<file path="config.mk">
export PLATFORM = asap7
export DESIGN_NAME = player_state_controller
export DESIGN_NICKNAME = d
export VERILOG_FILES = /design/src/rtl/player_state_controller.sv
export SDC_FILE = /design/constraint.sdc
export NUM_CORES = 1
export LEC_CHECK = 0
export BUFFER_PORTS_ARGS = -buffer_cell BUFx2_ASAP7_75t_R
export CORE_ASPECT_RATIO = 0.6
export CORE_MARGIN = 3
export CORE_UTILIZATION = 50
export CORNER = BC
export DETAILED_ROUTE_END_ITERATION = 8
export MAX_ROUTING_LAYER = M5
export PLACE_DENSITY = 0.8
export SLEW_MARGIN = 25
export SYNTH_ARGS = -nofsm -noshare
export SYNTH_HDL_FRONTEND = slang
export SYNTH_SLANG_ARGS = --single-unit
</file>
<file path="constraint.sdc">
# times in ps, capacitances in fF
create_clock -name clock_i -period 390 [get_ports clock_i]
set_input_delay 97.5 -clock clock_i [delete_from_list [all_inputs] [get_ports clock_i]]
set_output_delay 97.5 -clock clock_i [all_outputs]
set_load 10 [all_outputs]
</file>
<file path="src/rtl/player_state_controller.sv">
// player_state_controller: sequences one updater request per frame and commits its result; PLAYER_TIMEOUT_EN adds a watchdog on the updater wait.
module player_state_controller #(
  parameter logic [13:0] START_X        = 14'd384,
  parameter logic [12:0] START_Y        = 13'd384,
  parameter logic [7:0]  START_ANGLE    = 8'd0,
  parameter int unsigned TIMEOUT_CYCLES = 1023
) (
  input  logic        clock_i,
  input  logic        reset_i,
  input  logic        frame_tick_i,
  output logic        upd_start_o,
  input  logic        upd_done_i,
  input  logic [13:0] next_pos_x_i,
  input  logic [12:0] next_pos_y_i,
  input  logic [7:0]  next_angle_i,
  output logic [13:0] cur_pos_x_o,
  output logic [12:0] cur_pos_y_o,
  output logic [7:0]  cur_angle_o,
  output logic        pos_valid_o,
  output logic        overrun_o,
  output logic        timeout_o,
  output logic [15:0] frame_count_o
);
  typedef enum logic [1:0] {IDLE, START, WAIT} state_t;
  state_t      state_q;
  logic [13:0] x_q;
  logic [12:0] y_q;
  logic [7:0]  a_q;
  logic [15:0] fc_q;
  logic        ovr_q;
`ifdef PLAYER_TIMEOUT_EN
  localparam int WD_W = $clog2(TIMEOUT_CYCLES + 1);
  logic [WD_W-1:0] wd_q;
  logic            to_q;
  assign timeout_o = to_q;
`else
  assign timeout_o = 1'b0;
`endif
  assign upd_start_o   = state_q == START;
  assign pos_valid_o   = state_q == IDLE;
  assign cur_pos_x_o   = x_q;
  assign cur_pos_y_o   = y_q;
  assign cur_angle_o   = a_q;
  assign overrun_o     = ovr_q;
  assign frame_count_o = fc_q;
  always_ff @(posedge clock_i) begin
    if (!reset_i) begin
      state_q <= IDLE;
      x_q     <= START_X;
      y_q     <= START_Y;
      a_q     <= START_ANGLE;
      fc_q    <= '0;
      ovr_q   <= 1'b0;
`ifdef PLAYER_TIMEOUT_EN
      wd_q    <= '0;
      to_q    <= 1'b0;
`endif
    end else begin
      // a tick seen anywhere but IDLE is dropped, never queued
      if (frame_tick_i && state_q != IDLE) ovr_q <= 1'b1;
      case (state_q)
        IDLE: if (frame_tick_i) state_q <= START;
        START: begin
          state_q <= WAIT;
`ifdef PLAYER_TIMEOUT_EN
          wd_q    <= '0;
`endif
        end
        WAIT: begin
          if (upd_done_i) begin
            x_q     <= next_pos_x_i;
            y_q     <= next_pos_y_i;
            a_q     <= next_angle_i;
            fc_q    <= fc_q + 16'd1;
            state_q <= IDLE;
          end
`ifdef PLAYER_TIMEOUT_EN
          // commit above takes priority over expiry on the same cycle
          else if (wd_q == WD_W'(TIMEOUT_CYCLES - 1)) begin
            state_q <= IDLE;
            to_q    <= 1'b1;
          end else wd_q <= wd_q + 1'b1;
`endif
        end
        default: state_q <= IDLE;
      endcase
    end
  end
endmodule

</file>
==> metrics.txt, run 1 <==
status=finished, final reports clean; required time of the critical path=293 ps; Seq/Total Area, Yosys=45.1%; Most used DFF post-synth=DFFHQNx1; Boundary Pins=94; crit path DAT=about 150 ps; DP HPWL=702 um; GRT overflow=0; post-synth top area cell=DFFHQNx1; worst slew pin tran=143 ps; Worst-Skew Late Latency=44 ps; Final setup viols=0; PwrDens=9540 mW/mm^2; min Tclk post-route=252 ps; iteration-0 DRC count of the detailed router=88; Clock Sinks=54; clock slew at reported path FFs=22 ps; Worst R2R End=cur_pos_y_o[7]$_SDFFE_PN1P_; dominant cells by area after synthesis=DFFHQNx1 45%, OA211x2 12%, NAND2x1 7.8%, INVx1 7.3%, AND2x2 2.8%; CTS root buffer=BUFx4; H-tree depth=2; Leakage=26.7 nW; Post-CTS Setup Inserts=0; area delta synth->final=22.4%; TNS Setup=0 ps; Yosys warning count=1; core box area=roughly 67 um^2; Synth Cell Area=34.9 um^2; kind of critical path=flip-flop to output pin; Pre-Repair DR Iteration Count=3; Reg2Reg Depth=5; f_max=3970 MHz; TritonCTS Buffers=5; Max Slew Vio Count=0; Max FO, Critical Path=5; die height=12.5 um; R2R Setup Slk=161 ps; worst hold start=overrun_o$_SDFFE_PN0P_; Die Span X=16.8 um; Slew HR=55.3%; post-synthesis register bit count=54; count of different cell masters after synthesis=27; diode count=0; dpl cells=396; worst r2r src=state_q[0]$_SDFFE_PN0P_; final net count=396; final cell count without fillers=403; Global Route Usage Sum=6.28%; antenna-violating nets left=0; final wirelength=approximately 870 um; Initial Util=a little over half; Hold EP=overrun_o$_SDFFE_PN0P_; pin count of the biggest net entering global routing=56; cell count after synthesis=~270; final setup skew=3.40 ps; clk buf depth=2; PostCTS Resize Cnt=0; Util after Layout=64.0%; RSZ-0062 raised after global routing=no; vias in the first global route=2,296; Max Cap Viol=0; critical path endpoint category=output pin; Mapped Nets=313; Hold Path Depth=2; hold bufs inserted after CTS=0; crit start category=flip-flop; period utilization=64.6%; DRC Markers=0; Hold Path Class=flip-flop to flip-flop; CTS tree=built; FFs w/ async S/R, synth=0%; IO Port Bufs=92; final hold vios=0; first-pass GRT wire length=1280 um; average cell area after synthesis=0.127 um^2; layout cell share with drive strength beyond 1=46.2%; post-synth top area share=a little under half; number of vias per cell=between 6 and 7; WHS=47.1 ps; routed via count=2,490; Core Rows=23; routability cong.=0.582; Worst VDD drop=6300 uV; total die area=around 210 um^2; Routed WL per cell=about 2.2 um
-- synth_stat cells (5+ instances only) --
| master | n |
|---|---|
| INVx1 | 58 |
| DFFHQNx1 | 54 |
| OA211x2 | 36 |
| NAND2x1 | 31 |
| BUFx2 | 12 |
| AND2x2 | 11 |
| NOR2x1 | 10 |
| OAI21x1 | 8 |
| OR3x1 | 7 |
| AND3x1 | 6 |
| AO21x1 | 6 |
| OR4x1 | 5 |
-- power breakdown --
part           total [mW]  switching [mW]  leakage, nW  internal [mW]
registers           0.220         0.00450         8.72          0.215
logic              0.0583          0.0364         17.2         0.0219
clock network       0.130          0.0639        0.837         0.0656
-- cells by family (layout without fill, tap and decap cells) --
logic type	after synthesis	count (layout)	synth area share, %
flops	54	54	45.1
xor+xnor	3	3	1.38
simple gates	84	84	22.5
compound gates	57	57	19.7
other cells	1	1	0.125
buf+inv	75	158	11.2
-- through the flow --
| step | instance area, um^2 | total power [mW] | worst slack [ps] |
|---|---|---|---|
| final | 42.7 | 0.408 | 138 |
| after global routing | 42.7 | 0.418 | 132 |
| after global placement | 41.8 | 0.287 | 114 |
| after CTS | 42.7 | 0.410 | 137 |
| after floorplan | 34.9 | 0.271 | 175 |
| after detailed placement | 41.8 | 0.287 | 112 |
-- sequential cells by signal, indices dropped and copies added (netlist names) --
signal and cells:
frame_count_o 16, cur_pos_x_o 14, cur_pos_y_o 13, cur_angle_o 8
state_q 2, overrun_o 1
-- placed cells by master (no fill, tap or decap), drive strengths merged --
cell type,count
OA21,3
AND2,11
TIELO,1
OR5,2
NOR2,10
NOR3,1
XNOR2,3
OA31,2
OR4,6
AND5,2
INV,58
BUF,100
OAI21,8
OR2,4
NAND2,31
DFFHQN,54
OA211,36
OR3,7
AND4,3
AO21,6
AO31,2
AND3,7
-- worst max-delay path, stage by stage, from the launching register on --
cell	delay, ps
DFFHQNx1	49
INVx1	16
AND2x2	19
BUFx2	26
-- cell type report --
class	instances	area (um^2)
multi-input combinational	144	15.2
tie	1	0.0437
tap	46	1.34
timing repair buffer	93	6.85
fill	369	24.0
sequential	54	15.7
clock buffer	7	0.977
inverter	58	2.54
-- routing by layer --
metal	up-vias	wire [um]	global-route usage, %
M6	0	0	-
M2	1238	357	10.8
M1	1051	-	-
M5	0	62	1.72
M4	50	144	4.34
M3	151	303	7.16
M7	-	0	-
-- worst max-delay path by stage --
stage | from | to | slack (ps) | cells past startpoint
6_report | state_q[0]$_SDFFE_PN0P_ | upd_start_o | 138 | 3
5_1_grt | state_q[0]$_SDFFE_PN0P_ | upd_start_o | 132 | 3
4_1_cts | state_q[0]$_SDFFE_PN0P_ | upd_start_o | 137 | 3
3_5_place_dp | upd_done_i | cur_pos_y_o[12]$_SDFFE_PN0P_ | 112 | 6
3_3_place_gp | upd_done_i | cur_pos_y_o[11]$_SDFFE_PN0P_ | 114 | 6
2_1_floorplan | upd_done_i | cur_pos_y_o[1]$_SDFFE_PN0P_ | 175 | 6
Power figures use the tool's default switching activity.
==> inputs of run 2 (changes only) <==
==> constraint.sdc (replaced) <==
# times in ps, capacitances in fF
create_clock -name clock_i -period 260 [get_ports clock_i]
set_input_delay 65 -clock clock_i [delete_from_list [all_inputs] [get_ports clock_i]]
set_output_delay 65 -clock clock_i [all_outputs]
set_load 10 [all_outputs]
==> run 2 against run 1 <==
Power up 42%. Sequential share of layout area down 0.35 points. Worst setup slack worse by 99 ps. Final cell count up 1.5%. Count of clock-buffer cells in the layout down 1. Clock skew up 0.18 ps. Cell area up 0.96%. Register-to-register slack worse by 88 ps. Largest power group unchanged.
==> metrics.txt, run 2 (synthesis results as in run 1) <==
switching portion of total power=28.1% (was 25.7%); status=finished, final reports clean (unchanged); Slew HR=83.8% (was 55.3%); number of vias per cell=6.21 (was 6.18); PostCTS Resize Cnt=0 (unchanged); Initial Util=52.3% (unchanged); Max Slew Vio Count=0 (unchanged); slowest CP cell=DFFHQNx1 (unchanged); routability cong.=0.568 (was 0.582); Leakage=27.4 nW (was 26.7 nW); period utilization=between 80% and 90%; Clock Sinks=54 (unchanged); Worst path top cell family by delay=flip-flops (unchanged); first-pass GRT wire length=1310 um (was 1280 um); CTS root buffer=BUFx4 (unchanged); TritonCTS Buffers=5 (unchanged); layout cell share with drive strength beyond 1=47.1% (was 46.2%); Internal=0.418 mW (was 0.303 mW); final wirelength=873 um (was 868 um); hold bufs inserted after CTS=0 (unchanged); H-tree depth=2 (unchanged); iteration-0 DRC count of the detailed router=64 (was 88); Max FO, Critical Path=5 (unchanged); diode count=0 (unchanged); most common cell after layout, fill and taps aside=BUFx2 (unchanged); kind of critical path=flip-flop to output pin (unchanged); DP HPWL=719 um (was 702 um); total die area=209 um^2 (unchanged); max FFs per register=16 (unchanged); final net count=401 (was 396); die height=12.5 um (unchanged); IO Port Bufs=92 (unchanged); CTS tree=built (unchanged); crit start category=flip-flop (unchanged); Boundary Pins=94 (unchanged); Die Span X=16.8 um (unchanged); Worst VDD drop=8830 uV (was 6300 uV); Hold Path Class=input port to flip-flop (was flip-flop to flip-flop); PwrDens=13,500 mW/mm^2 (was 9540 mW/mm^2); pin count of the biggest net entering global routing=30 (was 56); Core Rows=23 (unchanged); clk buf depth=2 (unchanged); WHS=28.7 ps (was 47.1 ps); Clk pwr share=27.7% (was 31.8%); clock slew at reported path FFs=23 ps (was 22 ps); min Tclk post-route=approximately 220 ps; TNS Setup=0 ps (unchanged); GRT overflow=0 (unchanged); Final setup viols=0 (unchanged); Routed WL per cell=2.13 um (was 2.15 um); final setup skew=3.58 ps (was 3.40 ps); vias in the first global route=2,385 (was 2,296); routed via count=2,541 (was 2,490); Worst-Skew Late Latency=44 ps (about the same); f_max=4520 MHz; most frequent cells in the layout=92 x BUFx2, 58 x INVx1, 54 x DFFHQNx1 (unchanged); final hold vios=0 (unchanged); critical path endpoint category=output pin (unchanged); required time of the critical path=195 ps (was 293 ps); RSZ-0062 raised after global routing=no (unchanged); part of the power in registers=56.8% (was 53.9%); DRC Markers=0 (unchanged); Max Cap Viol=0 (unchanged); area delta synth->final=23.5% (was 22.4%); Global Route Usage Sum=6.45% (was 6.28%); worst slew pin tran=51.8 ps (was 143 ps); Critical path buffers and inverters=2 (unchanged); CP peak stage delay=49 ps (about the same); Post-CTS Setup Inserts=0 (unchanged); crit path DAT=156 ps (was 154 ps); switching power total=0.163 mW (was 0.105 mW); combinational fraction of design power=15.5% (was 14.3%); Critical Path, Cell by Cell=INVx1 -> AND2x2 -> BUFx2 (unchanged); core box area=66.7 um^2 (unchanged); antenna-violating nets left=0 (unchanged); Pre-Repair DR Iteration Count=3 (unchanged)
run 2: stage by stage:
step | instance area (um^2) | util, % | std cells | worst slack, ps | power, mW
after floorplan | 34.9 | - | 274 | 77.7 | 0.406
after detailed placement | 42.4 | 63.5 | 401 | 51.1 | 0.433
after CTS | 43.1 | 64.6 | 409 | 38.5 | 0.585
after global placement | 42.4 | 63.5 | 401 | 53.7 | 0.432
final | 43.1 | 64.6 | 409 | 38.7 | 0.581
after global routing | 43.1 | 64.6 | 409 | 34.0 | 0.598
run 2: worst reg2reg max path: stages (launching register included):
cell	delay, ps
DFFHQNx1	54
OR4x1	31
OR4x2	49
OR5x1	40
AND3x2	14
run 2: worst paths after layout:
kind,from,endpoint,slack [ps],depth (start not counted)
max,state_q[0]$_SDFFE_PN0P_,upd_start_o,39,3
max reg2reg,frame_count_o[1]$_SDFFE_PN0P_,frame_count_o[15]$_SDFFE_PN0P_,73,4
min,frame_tick_i,state_q[0]$_SDFFE_PN0P_,29,2
min reg2reg,cur_pos_y_o[7]$_SDFFE_PN1P_,cur_pos_y_o[7]$_SDFFE_PN1P_,48,2
run 2: power groups by stage:
| stage | Clock (mW) | Combinational [mW] | Sequential [mW] |
|---|---|---|---|
| floorplan | 0 | 0.0643 | 0.342 |
| global placement | 0 | 0.0896 | 0.343 |
| detailed placement | 0 | 0.0905 | 0.343 |
| CTS | 0.165 | 0.0907 | 0.330 |
| global route | 0.174 | 0.0937 | 0.330 |
| finish | 0.161 | 0.0897 | 0.330 |
run 2: area by class of cell:
cell class                 count  area, um^2
fill                         397        23.6
sequential                    54        15.7
multi-input combinational    144        15.2
timing repair buffer          98        7.46
inverter                      58        2.54
tap                           46        1.34
clock buffer                   6       0.627
clock inverter                 2       0.146
tie                            1      0.0437
run 2: per-layer routing:
metal | vias to the layer above | wire, um | global-route usage [%]
M7 | - | 0 | -
M6 | 0 | 0 | -
M5 | 0 | 54 | 1.64
M4 | 51 | 154 | 4.45
M3 | 168 | 311 | 7.55
M2 | 1260 | 352 | 10.9
M1 | 1062 | - | -
